[config.mk]
export PLATFORM = ihp-sg13g2
export DESIGN_NAME = stopwatch_controller
export DESIGN_NICKNAME = d
export VERILOG_FILES = /design/src/rtl/stopwatch_controller.sv
export SDC_FILE = /design/constraint.sdc
export NUM_CORES = 1
export LEC_CHECK = 0
export BUFFER_PORTS_ARGS = -buffer_cell sg13g2_buf_2
export CAP_MARGIN = 20
export CORE_AREA = 17 17 80 83
export DETAILED_ROUTE_END_ITERATION = 16
export DIE_AREA = 0 0 97 100
export GPL_ROUTABILITY_DRIVEN = 0
export PLACE_DENSITY_LB_ADDON = 0.15
export SLEW_MARGIN = 40
export SYNTH_ARGS = -nofsm -noshare
export SYNTH_HDL_FRONTEND = slang
export SYNTH_SLANG_ARGS = --single-unit
[constraint.sdc]
create_clock -name clk -period 1.58 [get_ports clk]
set_clock_uncertainty 0.15 [all_clocks]
set_input_delay 0.316 -clock clk [delete_from_list [all_inputs] [get_ports clk]]
set_output_delay 0.316 -clock clk [all_outputs]
set_load 0.005 [all_outputs]
[src/rtl/stopwatch_controller.sv]
// -----------------------------------------------------------------------------
// stopwatch_controller
//
// Start/stop control FSM for a stopwatch counter datapath. A single start/stop
// pushbutton is turned into two level outputs. Each action fires once per full
// press-and-release, so holding the button never toggles the run state.
//
// Ports:
//   clk             in  1  system clock, all state changes on the rising edge
//   resetButton     in  1  synchronous active-low reset, forces INIT
//   startStopButton in  1  start/stop pushbutton, active-high, async to clk
//   reset           out 1  counter clear request, high only in INIT
//   cnt             out 1  counter enable, high only in COUNT
//
// Interface note: there is no handshake here. reset and cnt are plain levels
// that the counter datapath samples every cycle.
//
// Parameters:
//   SYNC_STAGES  flops in the startStopButton synchroniser (>= 1)
// -----------------------------------------------------------------------------
module stopwatch_controller #(
  parameter int SYNC_STAGES = 2
) (
  input  logic clk,
  input  logic resetButton,
  input  logic startStopButton,
  output logic reset,
  output logic cnt
);

  typedef enum logic [2:0] {
    INIT               = 3'd0,
    WAIT_RELEASE       = 3'd1,
    COUNT              = 3'd2,
    PAUSE              = 3'd3,
    PAUSE_WAIT_PRESS   = 3'd4,
    PAUSE_WAIT_RELEASE = 3'd5
  } state_t;

  // State register and its decoded outputs live together so a checker can
  // bind to ctrl_q.state and see exactly what drives reset/cnt.
  typedef struct packed {
    state_t state;
    logic   reset;
    logic   cnt;
  } ctrl_t;

  ctrl_t                  ctrl_q;
  state_t                 state_next;
  logic [SYNC_STAGES-1:0] sync_q;
  logic                   ssb_s;

  // Synchroniser chain; stage 0 samples the raw button.
  always_ff @(posedge clk) begin
    if (!resetButton) begin
      sync_q <= '0;
    end else begin
      sync_q[0] <= startStopButton;
      for (int i = 1; i < SYNC_STAGES; i++) begin
        sync_q[i] <= sync_q[i-1];
      end
    end
  end

  assign ssb_s = sync_q[SYNC_STAGES-1];

  always_comb begin
    state_next = ctrl_q.state;
    case (ctrl_q.state)
      INIT:               if (ssb_s)  state_next = WAIT_RELEASE;
      WAIT_RELEASE:       if (!ssb_s) state_next = COUNT;
      COUNT:              if (ssb_s)  state_next = PAUSE;
      PAUSE:              if (!ssb_s) state_next = PAUSE_WAIT_PRESS;
      PAUSE_WAIT_PRESS:   if (ssb_s)  state_next = PAUSE_WAIT_RELEASE;
      PAUSE_WAIT_RELEASE: if (!ssb_s) state_next = COUNT;
      default:                        state_next = INIT;
    endcase
  end

  // Outputs are registered from the next state, so they are glitch-free Moore
  // levels that change on the same edge as the state itself.
  always_ff @(posedge clk) begin
    if (!resetButton) begin
      ctrl_q.state <= INIT;
      ctrl_q.reset <= 1'b1;
      ctrl_q.cnt   <= 1'b0;
    end else begin
      ctrl_q.state <= state_next;
      ctrl_q.reset <= (state_next == INIT);
      ctrl_q.cnt   <= (state_next == COUNT);
    end
  end

  assign reset = ctrl_q.reset;
  assign cnt   = ctrl_q.cnt;

endmodule

# Word-level counts from Yosys, hierarchy flattened
# Index checks and enable logic that the tools add are counted.
dict set report op_classes {
  eq_ne 6
  mux 6
  reduce_logical 3
}
# cell n
set op_table {}
lappend op_table {{3-bit two-way mux} 5}
lappend op_table {{3-bit case mux with 5 select lines} 1}
lappend op_table {{3-bit by 2-bit == test with 1-bit output, second input constant} 3}
lappend op_table {{3-bit == test, second input constant} 2}
lappend op_table {{3-bit zero test} 2}
lappend op_table {{3-bit by 1-bit == test with 1-bit output, second input constant} 1}
lappend op_table {{2-bit OR reduction} 1}
dict set report totals {
  regBits 7
  in_bits 3
  out_inout_bits 2
  word_cells 19
}

# Depth between registers and ports, before layout
# Gate-level depths: netlist (run 1).
dict set report logic_depth {
  word_depth 4
  ltp_mapped 3
  mapped_depth_nobuf 3
}

# Worst setup path after synthesis (run 1)
# Ideal clock, no wire load.
dict set report synth_path {
  kind {in2reg}
  from {input resetButton}
  to {register ctrl_q[2] (netlist name)}
  setup_ns 0.116
  arrival_ns 0.547
  required_ns 1.314
  setup_slack_ns 0.766
  path_stages 3
  n_path_buf 0
  path_cell_list {inv_1 -> a21oi_1 -> and2_1}
}
# element line
set synth_lines {}
lappend synth_lines {{start, declared} 25} ;# input logic resetButton,
lappend synth_lines {{end, declared} 48} ;# ctrl_t ctrl_q;

# Worst setup path after layout (run 1)
dict set report layout_path {
  from {register cnt (netlist name)}
  to {output cnt}
}
# element line
set layout_lines {}
lappend layout_lines {{end, declared} 28} ;# output logic cnt
# No word-level cell between the ends.

==> results of run 1 <==
[cell type report]
class | instances | share of cell area, %
clock inverter | 1 | 0.831
multi-input combinational | 17 | 28.5
timing repair buffer | 4 | 5.54
sequential | 7 | 52.4
inverter | 1 | 0.831
clock buffer | 3 | 4.16
tie | 7 | 7.76
[layer usage]
| metal | part of all wire [%] | up-vias | wire length (um) | global-route usage [%] |
|---|---|---|---|---|
| Metal4 | 1.3 | 0 | 9 | 0 |
| Metal1 | - | 110 | - | - |
| Metal2 | 46 | 79 | 311 | 3.09 |
| Metal5 | 0 | - | 0 | 0 |
| Metal3 | 53 | 2 | 363 | 2.51 |
[placed cells by master (no fill, tap or decap)]
cell      instances
buf_2             7
nor4_1            1
nor2b_1           1
nand2b_1          2
mux2_1            2
a21oi_1           2
nor2_1            1
nand2b_2          2
dfrbpq_1          7
inv_1             2
nor2_2            2
nor3_1            1
and2_1            3
tiehi             7
[stage by stage]
stage	power [W]	instance area [um^2]
after floorplan	0.000258	586
after global placement	0.000263	622
after detailed placement	0.000262	622
after CTS	0.000345	655
after global routing	0.000360	655
final	0.000339	655
[power by group through the flow]
| stage | combinational [W] | sequential, W | clock, W |
|---|---|---|---|
| detailed placement | 0.0000141 | 0.000248 | 0 |
| floorplan | 0.00000959 | 0.000248 | 0 |
| global route | 0.0000163 | 0.000245 | 0.0000991 |
| CTS | 0.0000141 | 0.000245 | 0.0000860 |
| global placement | 0.0000143 | 0.000248 | 0 |
| finish | 0.0000139 | 0.000245 | 0.0000801 |
[sequential cells by signal, indices dropped and copies added (netlist names)]
register	cells
ctrl_q	3
reset	1
sync_q	2
cnt	1
[how the worst min path moves through the flow]
stage                              start                    to  slack (ps)  cells past startpoint
finish              sync_q[0]$_SDFF_PN0_  sync_q[1]$_SDFF_PN0_         120                      1
global route        sync_q[0]$_SDFF_PN0_  sync_q[1]$_SDFF_PN0_         130                      1
CTS                 sync_q[0]$_SDFF_PN0_  sync_q[1]$_SDFF_PN0_         120                      1
detailed placement  sync_q[0]$_SDFF_PN0_  sync_q[1]$_SDFF_PN0_         100                      1
global placement    sync_q[0]$_SDFF_PN0_  sync_q[1]$_SDFF_PN0_         100                      1
floorplan           sync_q[0]$_SDFF_PN0_  sync_q[1]$_SDFF_PN0_         100                      1
[synthesized netlist by cell type (all sizes together)]
cell type	instances
a21oi	2
and2	3
dfrbpq	7
inv	1
mux2	2
nand2b	4
nor2	3
nor2b	1
nor3	1
nor4	1
tiehi	1
[logic make-up (layout without fill, tap and decap cells)]
kind of cell	count (synthesis)	in the layout
buf+inv	1	9
compound gates	2	2
other cells	1	7
simple gates	13	13
flops	7	7
mux	2	2
==> flow_metrics.tcl, run 1 <==
set metrics [dict create \
    p_switching_w 0.0000492 \
    dr.pass1.iters 2 \
    grt_max_degree 8 \
    yosysTopAreaCell "dfrbpq_1" \
    hold_buffers 0 \
    hold_path.class "register to register" \
    synth_warnings 1 \
    synth_cells 26 \
    clockBufferDepth 2 \
    final_core_util_pct 17.4 \
    reg2regPathDepth 3 \
    r2r-start "sync_q[1]$_SDFF_PN0_" \
    cp_max_fo 1 \
    crit_path_start "cnt$_SDFF_PN0_" \
    sw_frac_of_total_pct 14.5 \
    internal-power_w 0.000290 \
    fin_nets 44 \
    synth_simple_gate_area_share_pct 24.4 \
    crit_buf_inv 1 \
    critPathSlowestCell "dfrbpq_1" \
    synth.area.mux_share_pct 6.69 \
    initial_core_util_pct 14.4 \
    startpoint_type "register" \
    drive_gt1_share_pct 27.5 \
    final_cell_count_no_fill 40 \
    cts_tree "done" \
    die_area_um2 9700 \
    hold_ws_ps 115 \
    synth_compound_area_share_pct 3.34 \
    die_w_um 97 \
    period_share_pct 54.3 \
    min_period_ps 858 \
    ir_worst_vdd_mv 1.35 \
    clock.fmax_ghz 1.17 \
    reg2reg_slack_ps 780 \
    setup_ws_ps 722 \
    cts_setup_buffers 0 \
    drc 0 \
    synth-seq-cells 7 \
    critical_path_class "register to primary output" \
    gr-total-overflow 0 \
    pre_cts_slack_ps 640 \
    pwr-share-clk_pct 23.6 \
    rows 16 \
    rsz0062_at_grt "false" \
    synth_top_area_share_pct 63.2 \
    wirelength_um 683 \
    cts_sinks 7 \
    register_area_um2 343 \
    cp-end-kind "primary output" \
    seq_area_frac_synth_pct 63.2 \
    via_per_inst 4.78 \
    io_buffers 4 \
    taps 0 \
    cts_resized 0 \
    crit_chain "buf_2" \
    fp.dieH_um 100 \
    diodes 0 \
    clk_latency_ps 150 \
    wl_per_cell_um 17.1 \
    drt_iter0_drc 16 \
    cpPeakStageDelay_ps 180 \
    yosys.area_share.xor_xnor_pct 0 \
    synth.avg_cell_area_um2 20.9 \
    finalSetupViolCount 0 \
    status "completed" \
    fill_cells 276 \
    required_ps 1110 \
    rr_endpoint "ctrl_q[4]$_SDFF_PN0_" \
    powerDensity_nw_per_um2 518 \
    synth_comb_area_leader "simple AND/OR/NAND/NOR gates" \
    htree_levels 1 \
    critPathTopFamily "flip-flops" \
    ys_types 13 \
    hold_violations 0 \
    power_leakage_nw 196 \
    clk_pin_slew_worst_paths_ps 50 \
    synthTopCellsByArea "dfrbpq_1, mux2_1, nand2b_2" \
    slew_headroom_pct 94.7 \
    vias 191 \
    ctsRootBufferMaster "buf_2" \
    setup_tns_ps 0 \
    cap_violations 0 \
    antenna_found_initial 0 \
    path_depth 1 \
    grt.total_usage_pct 1.38 \
    coreArea_um2 3770 \
    cts_buffers 3 \
    area_growth_pct 20.7 \
    worstSetupEndpoint "cnt" \
    place_inst 36 \
    synth_area_um2 543 \
    p_comb_share_pct 4.1 \
    detail-route-antenna-nets 0 \
    critPathArrivalTime_ps 390 \
    multiInputGateArea_um2 187 \
    fanout_violations 0 \
    slew_violations 0 \
    grt_pass1_vias 215 \
    ios 5 \
    tightest_slew_ps 134 \
    pwr-share-seq_pct 72.3 \
    grt_pass1_wl_mm 1.27 \
]
Note: power is estimated with default switching activity, not from simulation.
==> run 2, diff against run 1 <==
ABC_AREA = 1   (was unset)
clock period = 0.9 ns   (was 1.58 ns; I/O delays follow)
==> run 2 against run 1 <==
  * Design area rose by 1.1%
  * Sequential share of layout area fell by 0.57 points
  * Global-route usage barely moved
  * Via count rose by 4.2%
  * Non-clock buffer count rose by 1
  * Critical path depth rose by 4
  * Sequential power rose by 77%
  * Clock power rose by 75%
  * Combinational power rose by 97%
  * Critical endpoint is now reset$_SDFF_PN1_
  * Highest routed layer is now Metal3
==> flow_metrics.tcl, run 2 <==
set metrics [dict create \
    antenna_found_initial 0 \
    critPathSlowestCell "dfrbpq_1" \
    coreArea_um2 3770 \
    slew_headroom_pct 95.2 \
    vias 199 \
    synth_area_um2 543 \
    r2r-start "ctrl_q[3]$_SDFF_PN0_" \
    required_ps 790 \
    finalPower_w 0.000600 \
    fin_nets 49 \
    gr-total-overflow 0 \
    final_cell_count_no_fill 45 \
    cpPeakStageDelay_ps 210 \
    cts_buffers 3 \
    drt_iter0_drc 6 \
    clock.fmax_ghz 1.23 \
    rr_endpoint "reset$_SDFF_PN1_" \
    synth-seq-cells 7 \
    wl_metal4_um 0 \
    area_growth_pct 22.1 \
    cp_max_fo 4 \
    reg2reg_slack_ps 90 \
    hold_buffers 0 \
    synthTopCellsByArea "dfrbpq_1, nand2_1, nand2_2" \
    ios 5 \
    reg_top3 "ctrl_q: 3 flops, sync_q: 2 flops" \
    status "completed" \
    period_share_pct 90.4 \
    wirelength_um 689 \
    grt_pass1_vias 238 \
    synth.most_common_cell "dfrbpq_1" \
    place_inst 41 \
    fp.dieH_um 100 \
    regMostFlops "ctrl_q" \
    fanout_violations 0 \
    yosys-top-cells-count "dfrbpq_1, inv_1, nand2_1, nand2_2" \
    min_period_ps 814 \
    die_w_um 97 \
    wl_per_cell_um 15.3 \
    ir_worst_vdd_mv 4.80 \
    drive_gt1_share_pct 33.3 \
    min_to "sync_q[0]$_SDFF_PN0_" \
    initial_core_util_pct 14.4 \
    cap_violations 0 \
    critPathArrivalTime_ps 700 \
    critical_path_class "register to register" \
    power_leakage_nw 193 \
    grt_max_degree 5 \
    most-common-layout-cells "buf_2, dfrbpq_1, tiehi" \
    synth_ff_type "dfrbpq_1" \
    powerDensity_nw_per_um2 906 \
    grt_pass1_wl_mm 1.33 \
    synth_cells 30 \
    via_per_inst 4.42 \
    clk_latency_ps 150 \
    cts_tree "done" \
    min_from "startStopButton" \
    hold_ws_ps 20.7 \
    io_buffers 4 \
    synth.avg_cell_area_um2 18.1 \
    synth_top_area_share_pct 63.2 \
    ctsRootBufferMaster "buf_2" \
    ys_types 14 \
    cts_resized 0 \
    clockBufferDepth 2 \
    grt.total_usage_pct 1.43 \
    detail-route-antenna-nets 0 \
    cts_setup_buffers 0 \
    crit_chain "nand3b_1 > nand2_1 > nand2_2 > nand2_2 > nor2b_2" \
    hold_depth 3 \
    critical-path-top-cell-by-count "nand2_2" \
    cts_sinks 7 \
    wl_metal3_um 333 \
    dp_hpwl_um 540 \
    route.layer.metal2.wl_um 356 \
    setup_tns_ps 0 \
    drc 0 \
    hold_path.class "primary input to register" \
    die_area_um2 9700 \
    rsz0062_at_grt "false" \
    finalSetupViolCount 0 \
    slew_violations 0 \
    largest_register_ffs 3 \
    startpoint_type "register" \
    dr.pass1.iters 2 \
    clk_pin_slew_worst_paths_ps 50 \
    cp-end-kind "register" \
    tightest_slew_ps 121 \
    diodes 0 \
    seq_area_frac_synth_pct 63.2 \
    taps 0 \
    synth_warnings 1 \
    yosysTopAreaCell "dfrbpq_1" \
    hold_violations 0 \
    rows 16 \
    htree_levels 1 \
    reg2regPathDepth 5 \
]
-- run 2: cell count changes after synthesis, moves of 2 or more --
cell      previous run  this run
nand2_1              0         5
inv_1                1         5
and2_1               3         0
nand2_2              0         3
mux2_1               2         0
nand2b_2             2         0
-- run 2: stage by stage --
step	cell area [um^2]	util (%)	setup WS (ps)
finish	662	17.5	86.4
global route	662	17.5	17.8
CTS	662	17.5	85.4
detailed placement	630	16.7	71.1
global placement	630	16.7	41.9
floorplan	586	-	154
-- run 2: critical path: cells and delay by family (launching register included) --
family | cells | cell delay [ps]
simple gates | 5 | 340
flops | 1 | 210
-- run 2: cell families (layout without fill, tap and decap cells) --
family | Yosys count | count (layout) | synth area share, %
compound gates | 2 | 2 | 4.35
buf+inv | 7 | 16 | 8.36
flops | 7 | 7 | 63.2
other cells | 1 | 7 | 1.34
simple gates | 13 | 13 | 22.7
-- run 2: area by class of cell --
| cell class | instances | area, um^2 |
|---|---|---|
| clock buffers | 3 | 27.2 |
| clock inverters | 1 | 5.44 |
| fillers | 288 | 3110 |
| inverters | 7 | 45.4 |
| multi-input cells | 15 | 147 |
| flip-flops and latches | 7 | 343 |
| tie cells | 7 | 50.8 |
| repair buffers | 5 | 43.5 |
-- run 2: worst max path at each step --
| stage | slack, ps | startpoint | endpoint |
|---|---|---|---|
| after floorplan | 150 | ctrl_q[3]$_SDFF_PN0_ | reset$_SDFF_PN1_ |
| after global placement | 40 | resetButton | reset$_SDFF_PN1_ |
| after detailed placement | 70 | resetButton | reset$_SDFF_PN1_ |
| after CTS | 90 | sync_q[1]$_SDFF_PN0_ | reset$_SDFF_PN1_ |
| after global routing | 20 | sync_q[1]$_SDFF_PN0_ | reset$_SDFF_PN1_ |
| final | 90 | ctrl_q[3]$_SDFF_PN0_ | reset$_SDFF_PN1_ |
-- run 2: metal layers --
metal | vias to the layer above | global-route usage [%] | share of wire, %
Metal1 | 115 | - | -
Metal2 | 84 | 3.25 | 52
Metal3 | 0 | 2.54 | 48
Metal4 | 0 | 0 | 0
Metal5 | - | 0 | 0
-- run 2: report_power, final --
part / internal (W) / switching [W]
clock network: 0.0000691 / 0.0000704
logic: 0.0000122 / 0.0000152
registers: 0.000430 / 0.00000365
total: 0.000511 / 0.0000892
==> run 3, diff against run 2 <==
ABC_AREA = unset   (was 1)
==> run 3 against run 2 <==
  * Total power decreased by 1.1%
  * Setup slack improved by 23 ps
  * Largest cell class unchanged
  * Die area unchanged
  * Design area stayed put
  * Sequential share of layout area unchanged
  * Critical path depth fell by 2
  * Largest power group unchanged
  * Fmax rose by 2.9%
  * Worst hold slack better by 8.3 ps
  * Flip-flop and latch count did not move
  * Register-to-register slack improved by 20 ps
  * Critical path type unchanged
  * Global-route usage fell by 0.18 points
==> flow_metrics.tcl, run 3 (synthesized netlist as in run 1, its figures left out) <==
set metrics [dict create \
    status "completed" \
    cp_max_fo 4 \
    grt.total_usage_pct 1.25 \
    reg_top3 "ctrl_q: 3 flops, sync_q: 2 flops" \
    cpPeakStageDelay_ps 210 \
    grt_pass1_wl_mm 1.09 \
    cts_sinks 7 \
    ir_worst_vdd_mv 2.69 \
    clock.fmax_ghz 1.26 \
    critical_path_class "register to register" \
    most-common-layout-cells "buf_2, dfrbpq_1, tiehi" \
    area_growth_pct 22.1 \
    fin_nets 45 \
    reg2reg_slack_ps 110 \
    wl_metal3_um 350 \
    vias 185 \
    critPathSlowestCell "dfrbpq_1" \
    cap_violations 0 \
    slew_headroom_pct 94.9 \
    coreArea_um2 3770 \
    clockBufferDepth 2 \
    critPathTopFamily "flip-flops" \
    finalSetupViolCount 0 \
    route.layer.metal2.wl_um 283 \
    ios 5 \
    rows 16 \
    tightest_slew_ps 129 \
    critPathArrivalTime_ps 670 \
    slew_violations 0 \
    cts_tree "done" \
    cp-end-kind "register" \
    power_leakage_nw 194 \
    startpoint_type "register" \
    via_per_inst 4.51 \
    path_depth 3 \
    io_buffers 4 \
    setup_tns_ps 0 \
    period_share_pct 87.9 \
    wl_per_cell_um 15.9 \
    regMostFlops "ctrl_q" \
    diodes 0 \
    rsz0062_at_grt "false" \
    cts_setup_buffers 0 \
    clk_latency_ps 150 \
    dp_hpwl_um 496 \
    min_period_ps 791 \
    top_layer_used "Metal4" \
    gr-total-overflow 0 \
    taps 0 \
    detail-route-antenna-nets 0 \
    drive_gt1_share_pct 26.8 \
    cts_resized 0 \
    setup_ws_ps 109 \
    grt_max_degree 8 \
    crit_chain "nand2b_2 > mux2_1 > nor2_2" \
    initial_core_util_pct 14.4 \
    ctsRootBufferMaster "buf_2" \
    wl_metal4_um 16 \
    dr.pass1.iters 2 \
    pre_cts_slack_ps 101 \
    antenna_found_initial 0 \
    largest_register_ffs 3 \
    fill_cells 281 \
    hold_violations 0 \
    powerDensity_nw_per_um2 897 \
    drt_iter0_drc 14 \
    required_ps 780 \
    fanout_violations 0 \
    hold_buffers 0 \
    hold_depth 2 \
    cts_buffers 3 \
    drc 0 \
    reg2regPathDepth 3 \
    grt_pass1_vias 196 \
    fp.dieH_um 100 \
    crit_buf_inv 0 \
    die_w_um 97 \
    die_area_um2 9700 \
    clk_pin_slew_worst_paths_ps 50 \
    wirelength_um 651 \
    htree_levels 1 \
    hold_path.class "primary input to register" \
]
-- run 3: metrics by stage --
stage               util [%]  instances  cell area (um^2)  power, W  hold slack, ps
floorplan                  -         32               586  0.000452            98.6
global placement        16.7         37               630  0.000462             103
detailed placement      16.7         37               630  0.000462             103
CTS                     17.5         41               662  0.000603            19.1
global route            17.5         41               662  0.000619            18.3
finish                  17.5         41               662  0.000594            29.0
-- run 3: area by class of cell --
cell class | count | area [um^2] | share of cell area, %
multi-input cells | 17 | 187 | 28.2
inverters | 1 | 5.44 | 0.822
tie cells | 7 | 50.8 | 7.67
repair buffers | 5 | 43.5 | 6.58
clock buffers | 3 | 27.2 | 4.11
flip-flops and latches | 7 | 343 | 51.8
clock inverters | 1 | 5.44 | 0.822
-- run 3: worst paths after layout --
kind	startpoint	endpoint
worst max-delay path	sync_q[1]$_SDFF_PN0_	ctrl_q[3]$_SDFF_PN0_
worst min-delay path	startStopButton	sync_q[0]$_SDFF_PN0_
worst max register to register	sync_q[1]$_SDFF_PN0_	ctrl_q[3]$_SDFF_PN0_
worst min register to register	sync_q[0]$_SDFF_PN0_	sync_q[1]$_SDFF_PN0_
-- run 3: routing by layer --
metal	track usage, %	up-vias
Metal2	2.66	71
Metal5	0	-
Metal1	-	112
Metal3	2.35	2
Metal4	0	0
-- run 3: report_power, final --
part           internal [W]  switching, W   total, W
clock             0.0000690     0.0000686   0.000138
sequential         0.000427    0.00000397   0.000431
combinational     0.0000141     0.0000114  0.0000255
total              0.000510     0.0000840   0.000594
